File: src/rtl/rf_pkg.sv
// rf_pkg: shared constants and the writeback entry type for the register file front end.
package rf_pkg;
  localparam int RF_AW = 5;
  localparam int RF_DW = 32;
  localparam logic [RF_AW-1:0] RF_ZERO_REG = '0;
  typedef struct packed {
    logic valid;
    logic [RF_AW-1:0] dest;
    logic [RF_DW-1:0] data;
  } wb_entry_t;
endpackage

File: src/rtl/rf_fwd_match.sv
// rf_fwd_match: youngest-match search over the pending writeback entries for one read port.
module rf_fwd_match
  import rf_pkg::*;
#(
  parameter int DEPTH = 4,
  parameter int PW = $clog2(DEPTH)
) (
  input  wb_entry_t          ent [DEPTH],
  input  logic [PW-1:0]      tail,
  input  logic [RF_AW-1:0]   sel,
  output logic               hit,
  output logic [RF_DW-1:0]   data
);
  // Walk from oldest (tail-DEPTH) to youngest (tail-1) so the youngest match wins.
  always_comb begin
    hit = 1'b0;
    data = '0;
    for (int k = DEPTH; k >= 1; k--)
      if (sel != RF_ZERO_REG && ent[PW'(tail - PW'(k))].valid && ent[PW'(tail - PW'(k))].dest == sel) begin
        hit = 1'b1;
        data = ent[PW'(tail - PW'(k))].data;
      end
  end
endmodule

File: src/rtl/rf_writeback_queue.sv
// rf_writeback_queue: in-order writeback FIFO feeding the register file write port, with two forwarding lookups.
module rf_writeback_queue
  import rf_pkg::*;
#(
  parameter int DEPTH = 4,
  parameter int AW = RF_AW,
  parameter int DW = RF_DW
) (
  input  logic                       clk,
  input  logic                       rst,
  input  logic                       wb_valid,
  output logic                       wb_ready,
  input  logic [AW-1:0]              wb_dest,
  input  logic [DW-1:0]              wb_data,
  output logic                       rf_en,
  output logic                       rf_write,
  output logic [AW-1:0]              rf_sel,
  output logic [DW-1:0]              rf_data,
  input  logic                       rf_grant,
  input  logic [AW-1:0]              fwd_sel_a,
  output logic                       fwd_hit_a,
  output logic [DW-1:0]              fwd_data_a,
  input  logic [AW-1:0]              fwd_sel_b,
  output logic                       fwd_hit_b,
  output logic [DW-1:0]              fwd_data_b,
  output logic [$clog2(DEPTH):0]     count,
  output logic                       idle
);
  localparam int PW = $clog2(DEPTH);
  localparam int CW = PW + 1;
  wb_entry_t ent [DEPTH];
  logic [PW-1:0] head, tail;
  logic push, pop;
  assign wb_ready = count < CW'(DEPTH);
  assign idle = count == '0;
  assign rf_write = !idle;
  assign rf_en = rf_write;
  assign rf_sel = rf_write ? ent[head].dest : '0;
  assign rf_data = rf_write ? ent[head].data : '0;
  // Writes to register 0 complete the handshake but are dropped.
  assign push = wb_valid && wb_ready && wb_dest != RF_ZERO_REG;
  assign pop = rf_write && rf_grant;
  always_ff @(posedge clk or negedge rst)
    if (!rst) begin
      head <= '0;
      tail <= '0;
      count <= '0;
      for (int i = 0; i < DEPTH; i++) ent[i] <= '0;
    end else begin
      if (pop) ent[head].valid <= 1'b0;
      if (push) ent[tail] <= '{valid: 1'b1, dest: wb_dest, data: wb_data};
      head <= head + PW'(pop);
      tail <= tail + PW'(push);
      count <= count + CW'(push) - CW'(pop);
    end
  rf_fwd_match #(.DEPTH(DEPTH)) u_fwd_a (
    .ent(ent), .tail(tail), .sel(fwd_sel_a), .hit(fwd_hit_a), .data(fwd_data_a)
  );
  rf_fwd_match #(.DEPTH(DEPTH)) u_fwd_b (
    .ent(ent), .tail(tail), .sel(fwd_sel_b), .hit(fwd_hit_b), .data(fwd_data_b)
  );
endmodule

File: config.mk
export PLATFORM = ihp-sg13g2
export DESIGN_NAME = rf_writeback_queue
export DESIGN_NICKNAME = d
export VERILOG_FILES = /design/src/rtl/rf_pkg.sv /design/src/rtl/rf_fwd_match.sv /design/src/rtl/rf_writeback_queue.sv
export SDC_FILE = /design/constraint.sdc
export NUM_CORES = 1
export LEC_CHECK = 0
export CAP_MARGIN = 20
export CORE_MARGIN = 24
export CORE_UTILIZATION = 55
export DETAILED_ROUTE_END_ITERATION = 10
export DONT_BUFFER_PORTS = 1
export GPL_TIMING_DRIVEN = 0
export PLACE_DENSITY = 0.83
export SLEW_MARGIN = 25
export SYNTH_ARGS = -nofsm -noshare
export SYNTH_HDL_FRONTEND = slang
export SYNTH_SLANG_ARGS = --single-unit
File: constraint.sdc
create_clock -name clk -period 3.81 [get_ports clk]
set_input_delay 0.762 -clock clk [delete_from_list [all_inputs] [get_ports clk]]
set_output_delay 0.762 -clock clk [all_outputs]
set_load 0.005 [all_outputs]
==> flow_summary.yaml, run 1 <==
grt:
  grt_pass1_wl_microns: 104000
  gr-usage-all-layers_pct: 13.4
  grt_max_degree: 160
  globalRouteOverflowTotal: 0
  grt_pass1_vias: 12700
  antenna_found_initial: 0
yosys:
  synth_nets: 1497
  synth.distinct_cells: 34
  syn-cell-area_sq_mm: 0.0255
  postSynthCellCount: 1446
  yosysSeqAreaShare_pct: 30.5
  synth_area_per_cell_sq_um: 17.7
  synth_warnings: 1
  synth_seq_cells: 159
cts:
  root_buffer: "buf_8"
  hold_buffers: 0
  cts_tree: "done"
  clock-sinks: 159
  cts_made_buffers: 49
  h-tree-depth: 5
  cts_buffer_depth: 3
  cts.reportedPaths.clkPinSlew_ns: 0.03
  insertion_delay_ns: 0.38
job:
  drv_cap: 0
floorplan:
  die_h_microns: 263
  core_region_area_sq_mm: 0.0455
  fp.dieArea_sq_mm: 0.0694
  row_count: 56
  n_tap_cell: 0
  start_util_pct: 56.1
  die_w_microns: 263
  pin_count: 161
timing:
  fin_crit_ns: 3.67
  tightest_slew_ns: 0.431
  max_freq_mhz: 273
  slew_headroom_pct: 82.8
  drv_fanout: 1
  rsz0062_at_grt: "false"
  finalSetupTns_ns: 0
  finalHoldViolCount: 0
  slew_viol_final: 0
  whs_ns: 0.333
  fin_crit_sh_pct: 96.2
  clock_skew_ns: 0.00985
  setup_viol: 0
cells_and_area:
  area_growth_pct: 9.63
  n_antenna_cell: 0
  final_cell_area_sq_mm: 0.0280
  fin_nets: 1668
  fillers: 2193
  mostFrequentLayoutCells: "mux2_1 (368), buf_1 (161), dfrbpq_1 (159)"
  mostFrequentLayoutCell: "mux2_1"
  final_util_pct: 61.5
  seq_area_sq_mm: 0.00779
  multi_input_area_sq_mm: 0.0154
  drive_gt1_share_pct: 12.3
status:
  status: "complete, but fails checks"
  failed_checks: "fanout limit"
worst_hold_path:
  hold_path_class: "flip-flop to flip-flop"
detailed_routing:
  metal2_length_microns: 30300
  via_per_inst: 8.09
  drc: 0
  wl_per_cell_microns: 44.7
  wl_metal4_microns: 10100
  drt_iter0_markers: 1438
  wl_metal3_microns: 31000
  postRouteAntennaNets: 0
  wl_microns: 72200
  num_vias: 13100
  dr.pass1.iters: 5
  top_layer_used: "Metal5"
place:
  portBuffers: 0
  place_area_sq_mm: 0.0264
  dpl.hpwl_microns: 57300
  gp_congestion: 0.530
critical_path:
  worstPathRequired_ns: 3.05
  path_class: "flip-flop to primary output"
  critical_path.endpoint_type: "primary output"
  startpoint_type: "flip-flop"
  arrival_ns: 2.90
  path_max_fanout: 8
power_and_ir_drop:
  leakage_uw: 1.32
  ir_drop_uv: 7440
  p_per_area_mw_per_mm2: 482
## routing by layer
metal / GRT usage (%) / up-vias
Metal5: 0.334 / -
Metal2: 30.6 / 6112
Metal4: 3.49 / 74
Metal3: 20.7 / 1118
Metal1: - / 5770
## sequential cells by signal (all words and copies together), names as in the netlist
signal / cells
count: 3
head: 2
ent: 152
tail: 2
## logic make-up after synthesis
family / count (synthesis) / synth area share, %
compound gates: 190 / 8.31
xor+xnor: 44 / 2.50
buf+inv: 206 / 9.17
flops: 159 / 30.5
mux: 429 / 35.3
simple gates: 418 / 14.3
## Yosys cell counts, drive strengths merged
master	count	area (sq um)
nand2b	2	18.1
nor2b	2	18.1
a21oi	16	145
or4	2	29.0
a22oi	3	32.5
nand3b	2	25.4
or2	32	290
and4	1	14.5
o21ai	96	871
and2	44	399
buf	184	2220
xnor2	28	406
and3	31	394
or3	2	25.4
nand4	3	32.7
nor2	146	1060
nor3	58	526
nor4	7	98.0
xor2	16	232
mux4	61	2320
nand3	44	399
dfrbpq	159	7790
nand2	42	312
a21o	9	114
inv	22	122
mux2	368	6680
a221oi	66	958
## timing repair
item                       CTS  global route
pin swaps                    6             6
setup endpoints to repair  103            50
gates resized for setup     12            14
setup buffers                0             1
## stage by stage
step                setup WS [ns]  total power (uW)  instances
global placement            0.786             10900       1446
finish                      0.143             13500       1616
detailed placement         -0.422             11400       1565
floorplan                    1.19              9330       1446
CTS                       0.00192             13300       1615
global route               0.0600             14100       1616
## cell type report
class / count / area share, %
sequential: 159 / 27.8
inverter: 22 / 0.434
buffer: 184 / 7.93
clock inverter: 1 / 0.0194
clock buffer: 49 / 5.37
timing repair buffer: 120 / 3.36
multi-input combinational: 1081 / 55.0
## report_power, final
part	switching, uW	total (uW)	internal [uW]
Clock	574	1820	1250
Sequential	518	3920	3400
Combinational	3940	7740	3800
## critical path, cell delays in order (launching register included)
cell	delay, ns
dfrbpq_1	0.19
buf_8	0.10
buf_16	0.08
buf_2	0.19
buf_8	0.13
buf_1	0.23
buf_1	0.22
buf_1	0.30
buf_1	0.21
buf_1	0.31
mux2_1	0.20
nor2_1	0.06
a221oi_1	0.32
## final timing paths
check                                    from                    to  slack [ns]  cells after the start
hold reg to reg            count[1]$_DFF_PN0_    count[1]$_DFF_PN0_        0.33                      1
max in group asynchronous                 rst  ent[100]$_DFFE_PN0P_        3.18                      0
setup reg to reg            tail[0]$_DFF_PN0_  ent[106]$_DFFE_PN0P_        0.67                     18
hold / removal             count[1]$_DFF_PN0_    count[1]$_DFF_PN0_        0.33                      1
setup / recovery            tail[1]$_DFF_PN0_        fwd_data_a[31]        0.14                     12
min in group asynchronous                 rst    ent[8]$_DFFE_PN0P_        0.51                      0
Note: power is estimated with default switching activity, not from simulation.
==> run 2: changes to the inputs <==
--- a/config.mk
+++ b/config.mk
@@ -12,6 +12,7 @@
 export DONT_BUFFER_PORTS = 1
 export GPL_TIMING_DRIVEN = 0
 export PLACE_DENSITY = 0.83
+export REMOVE_ABC_BUFFERS = 1
 export SLEW_MARGIN = 25
 export SYNTH_ARGS = -nofsm -noshare
 export SYNTH_HDL_FRONTEND = slang
==> run 2 against run 1 <==
Against the previous run: the flow still finishes with violations (fanout limit); final area fell by 5.6%; sequential cell count is the same; critical endpoint is now fwd_data_b[17]; highest routed layer unchanged; cell count shrank 6.3%; largest power group unchanged; utilization down 3.4 points; critical path type unchanged; via count down 5.2%; fmax about the same; hold slack got worse by 0.0065 ns.
==> flow_summary.yaml, run 2 (synthesized netlist as in run 1, its figures left out) <==
status:
  status: "complete, but fails checks"
  failed_checks: "fanout limit"
timing:
  slew_viol_final: 0
  whs_ns: 0.327
  slew_headroom_pct: 76.3
  finalHoldViolCount: 0
  fin_crit_ns: 3.67
  rsz0062_at_grt: "false"
  clock_skew_ns: 0.00609
  max_freq_mhz: 273
  fin_crit_sh_pct: 96.2
  finalSetupTns_ns: 0
  tightest_slew_ns: 0.594
  setup_viol: 0
  drv_fanout: 1
power_and_ir_drop:
  ir_drop_uv: 8560
  leakage_uw: 1.36
  p_seq_share_pct: 31.3
  p_per_area_mw_per_mm2: 486
  switching_power_uw: 4860
  intPower_uw: 7990
  p_comb_share_pct: 54.2
  switching_share_pct: 37.8
  clkPwrFrac_pct: 14.5
cts:
  cts.reportedPaths.clkPinSlew_ns: 0.03
  cts_tree: "done"
  cts_buffer_depth: 3
  cts_made_buffers: 49
  root_buffer: "buf_8"
  hold_buffers: 0
  h-tree-depth: 5
  insertion_delay_ns: 0.38
  clock-sinks: 159
critical_path:
  arrival_ns: 2.90
  worst_path_largest_cell_delay_ns: 0.30
  path_cells: "buf_4 > buf_2 > buf_4 > buf_4 > mux4_1 > xnor2_1 > and4_1 > buf_1 > buf_2 > nand3_1 > mux2_1 > a221oi_1"
  cp_common_cell: "buf_4"
  cp_top_family: "buffers and inverters"
  startpoint_type: "flip-flop"
  critical_path.endpoint_type: "primary output"
  path_max_fanout: 8
  slowest_stage: "a221oi_1"
  path_buf_inv: 6
  worstPathRequired_ns: 3.05
  path_class: "flip-flop to primary output"
detailed_routing:
  drc: 0
  dr.pass1.iters: 5
  via_per_inst: 8.19
  postRouteAntennaNets: 0
  wl_per_cell_microns: 46.8
  num_vias: 12400
  drt_iter0_markers: 1325
  wl_microns: 70900
grt:
  globalRouteOverflowTotal: 0
  grt_pass1_vias: 12000
  gr-usage-all-layers_pct: 13.2
  grt_max_degree: 160
  grt_pass1_wl_microns: 102000
  antenna_found_initial: 0
worst_hold_path:
  hold_path_class: "flip-flop to flip-flop"
place:
  dpl.hpwl_microns: 53300
  gp_congestion: 0.527
  portBuffers: 0
floorplan:
  n_tap_cell: 0
  row_count: 56
  pin_count: 161
  die_w_microns: 263
  die_h_microns: 263
  start_util_pct: 56.1
  core_region_area_sq_mm: 0.0455
  fp.dieArea_sq_mm: 0.0694
cells_and_area:
  area_growth_pct: 3.52
  largest-register: "ent"
  drive_gt1_share_pct: 6.21
  mostFrequentLayoutCells: "mux2_1 (368), buf_1 (170), dfrbpq_1 (157)"
  n_antenna_cell: 0
  largest_reg_flops: 152
  mostFrequentLayoutCell: "mux2_1"
  fin_nets: 1566
  largestRegisters: "ent: 152 flops, count: 3 flops"
job:
  drv_cap: 0
==> run 2: worst register-to-register path, stage delays in order, from the launching register on <==
cell and delay (ns):
dfrbpq_2 0.25, buf_4 0.13, inv_1 0.04, buf_1 0.23, buf_1 0.26, and2_1 0.14
buf_1 0.24, buf_1 0.41, buf_1 0.37, mux2_1 0.24
==> run 2: layout make-up <==
| cell class | instances | area (sq um) |
|---|---|---|
| Clock buffer | 49 | 1500 |
| Clock inverter | 1 | 5.44 |
| Fill cell | 2356 | 19100 |
| Inverter | 22 | 122 |
| Multi-Input combinational cell | 1081 | 15400 |
| Sequential cell | 159 | 7790 |
| Timing Repair Buffer | 202 | 1570 |
==> run 2: worst paths after layout <==
kind                                          from  slack (ns)                    to  cells past startpoint
max in group asynchronous                      rst        3.19   ent[68]$_DFFE_PN0P_                      0
worst min register to register  count[1]$_DFF_PN0_        0.33    count[1]$_DFF_PN0_                      1
worst min-delay path            count[1]$_DFF_PN0_        0.33    count[1]$_DFF_PN0_                      1
worst max register to register   tail[1]$_DFF_PN0_        1.38  ent[149]$_DFFE_PN0P_                      9
worst max-delay path             tail[1]$_DFF_PN0_        0.14        fwd_data_b[17]                     12
min in group asynchronous                      rst        0.50  ent[126]$_DFFE_PN0P_                      0
==> run 2: power by group through the flow <==
stage,sequential (uW),clock [uW],combinational (uW)
after floorplan,4160,0,5510
after global placement,4460,0,7050
after detailed placement,3990,0,6770
after CTS,4000,1870,6830
after global routing,4110,1950,7440
final,4020,1870,6970
==> run 2: through the flow <==
stage	utilization, %	total power, uW	cell area (sq um)	setup slack [ns]	std cells
2_1_floorplan	-	9670	23300	-2.72	1262
3_3_place_gp	51.2	11500	23300	-5.85	1262
3_5_place_dp	54.4	10800	24800	-0.782	1462
4_1_cts	57.9	12700	26400	0.0122	1512
5_1_grt	58.1	13500	26400	0.000405	1514
6_report	58.1	12900	26400	0.144	1514
==> run 2: what timing repair did <==
item,in CTS,in global routing
resized for setup,28,20
endpoints found under the hold margin,0,0
setup endpoints to repair,66,47
setup buffers,2,3
pin swaps,4,8
==> run 2: metal layers <==
layer   GRT usage (%)  wire length, microns  vias up
Metal1              -                     -     5573
Metal4           1.71                  6410       48
Metal3           20.8                 31400      876
Metal5              0                   243        -
Metal2           31.6                 32800     5898
==> run 3: changes to the inputs <==
--- a/config.mk
+++ b/config.mk
@@ -10,7 +10,6 @@
 export CORE_UTILIZATION = 55
 export DETAILED_ROUTE_END_ITERATION = 10
 export DONT_BUFFER_PORTS = 1
-export GPL_TIMING_DRIVEN = 0
 export PLACE_DENSITY = 0.83
 export REMOVE_ABC_BUFFERS = 1
 export SLEW_MARGIN = 25
==> run 3 against run 2 <==
Against the previous run: the run still ends with fanout limit unresolved; critical path type unchanged; wire length fell by 16%; critical path depth fell by 1; cell count rose by 0.26%; final area fell by 0.18%; via count fell by 3.2%; register-to-register slack improved by 0.02 ns; non-clock buffer count rose by 4; sequential share of layout area barely moved; clock-buffer cell count did not move.
==> flow_summary.yaml, run 3 (synthesized netlist as in run 1, its figures left out) <==
status:
  status: "complete, but fails checks"
  failed_checks: "fanout limit"
critical_path:
  path_buf_inv: 5
  arrival_ns: 2.88
  reg2reg_slack_ns: 1.40
  r2r_end: "ent[105]$_DFFE_PN0P_"
  path_class: "flip-flop to primary output"
  reg2reg_depth: 8
  cp-endpoint: "fwd_data_b[6]"
  startpoint_type: "flip-flop"
  cp_top_family: "buffers and inverters"
  worst_path_largest_cell_delay_ns: 0.30
  cp_common_cell: "buf_2"
  r2r-start: "tail[0]$_DFF_PN0_"
  crit_start: "tail[0]$_DFF_PN0_"
  critical_path.endpoint_type: "primary output"
  cp.depth: 11
  path_max_fanout: 8
  slowest_stage: "dfrbpq_1"
  worstPathRequired_ns: 3.05
  path_cells: "buf_2 > buf_1 > mux4_1 > xnor2_1 > nor4_1 > nand2_2 > and2_1 > buf_2 > buf_1 > a221oi_1 > buf_2"
cts:
  cts.reportedPaths.clkPinSlew_ns: 0.03
  cts_made_buffers: 49
  insertion_delay_ns: 0.37
  h-tree-depth: 5
  root_buffer: "buf_8"
  clock-sinks: 159
  cts_buffer_depth: 3
  cts_tree: "done"
grt:
  grt_pass1_wl_microns: 89100
  grt_pass1_vias: 11800
  gr-usage-all-layers_pct: 11.1
  grt_max_degree: 160
  antenna_found_initial: 0
  globalRouteOverflowTotal: 0
cells_and_area:
  mostFrequentLayoutCell: "mux2_1"
  final_cell_area_sq_mm: 0.0264
  n_antenna_cell: 0
  fin_nets: 1570
  area_growth_pct: 3.33
  mostFrequentLayoutCells: "mux2_1 (368), buf_1 (169), dfrbpq_1 (159)"
  largest-register: "ent"
  largestRegisters: "ent: 152 flops, count: 3 flops"
  fillers: 2286
  largest_reg_flops: 152
  drive_gt1_share_pct: 5.99
timing:
  drv_fanout: 1
  setup_viol: 0
  slew_viol_final: 0
  fin_crit_sh_pct: 95.5
  rsz0062_at_grt: "false"
  fin_crit_ns: 3.64
  finalSetupTns_ns: 0
  finalHoldViolCount: 0
  max_freq_mhz: 275
  whs_ns: 0.323
  slew_headroom_pct: 73.1
  tightest_slew_ns: 0.675
  clock_skew_ns: 0.00638
job:
  drv_cap: 0
floorplan:
  die_h_microns: 263
  pin_count: 161
  die_w_microns: 263
  row_count: 56
  core_region_area_sq_mm: 0.0455
  fp.dieArea_sq_mm: 0.0694
  n_tap_cell: 0
  start_util_pct: 56.1
worst_hold_path:
  hold_path_class: "flip-flop to flip-flop"
detailed_routing:
  num_vias: 12000
  drc: 0
  wl_per_cell_microns: 39.4
  via_per_inst: 7.91
  postRouteAntennaNets: 0
  drt_iter0_markers: 1012
  dr.pass1.iters: 5
  wl_microns: 59800
place:
  gp_congestion: 0.536
  place_area_sq_mm: 0.0249
  dpl.hpwl_microns: 45900
  portBuffers: 0
-- run 3: cell types whose count changed in the layout (fill, tap and decap cells not counted) --
cell	delta
dfrbpq_1	+2
nor4_2	-2
and3_1	+1
nand2_1	+1
nor2_2	-2
dfrbpq_2	-2
buf_1	-1
and3_2	-1
buf_4	-9
nor2_1	+2
nand2_2	-1
nor4_1	+2
buf_2	+14
-- run 3: repair_timing --
item,in CTS,in global routing
endpoints found under the setup margin,0,13
gates resized for setup,0,5
hold buffers,0,0
setup buffers,0,1
endpoints found under the hold margin,0,0
-- run 3: how the worst min path moves through the flow --
stage	cells after the start	slack (ns)	startpoint	to
after global routing	1	0.34	count[1]$_DFF_PN0_	count[1]$_DFF_PN0_
after CTS	1	0.33	count[1]$_DFF_PN0_	count[1]$_DFF_PN0_
after floorplan	1	0.28	count[1]$_DFF_PN0_	count[1]$_DFF_PN0_
after detailed placement	1	0.32	count[1]$_DFF_PN0_	count[1]$_DFF_PN0_
final	1	0.32	count[1]$_DFF_PN0_	count[1]$_DFF_PN0_
after global placement	1	0.32	count[1]$_DFF_PN0_	count[1]$_DFF_PN0_
-- run 3: layout make-up --
cell class                      count  area (sq um)  share of cell area, %
Clock buffer                       49          1500                   5.70
Clock inverter                      1          5.44                 0.0206
Inverter                           22           122                  0.461
Multi-Input combinational cell   1081         15400                   58.4
Sequential cell                   159          7790                   29.5
Timing Repair Buffer              206          1560                   5.92
-- run 3: per-stage QoR --
stage,worst slack (ns),utilization (%),std cells
after floorplan,-2.72,-,1262
after global placement,0.640,54.6,1467
after detailed placement,0.472,54.6,1467
after CTS,0.0704,57.9,1517
after global routing,0.00215,58.0,1518
final,0.172,58.0,1518
-- run 3: metal layers --
layer,wire length (microns),GRT usage [%]
Metal2,29000,27.5
Metal3,26100,17.2
Metal4,4590,0.869
Metal5,155,0
-- run 3: worst register-to-register path, stage delays in order, from the launching register on --
cell and delay (ns):
dfrbpq_1 0.30, buf_2 0.23, buf_1 0.18, buf_1 0.24
nand2_1 0.15, nor2_1 0.42, buf_2 0.25, buf_1 0.29
mux2_1 0.23
Power of run 3 is left out: the tool's default activity adds up to more than one toggle a clock period on the data nets, which glitch-free logic cannot reach.
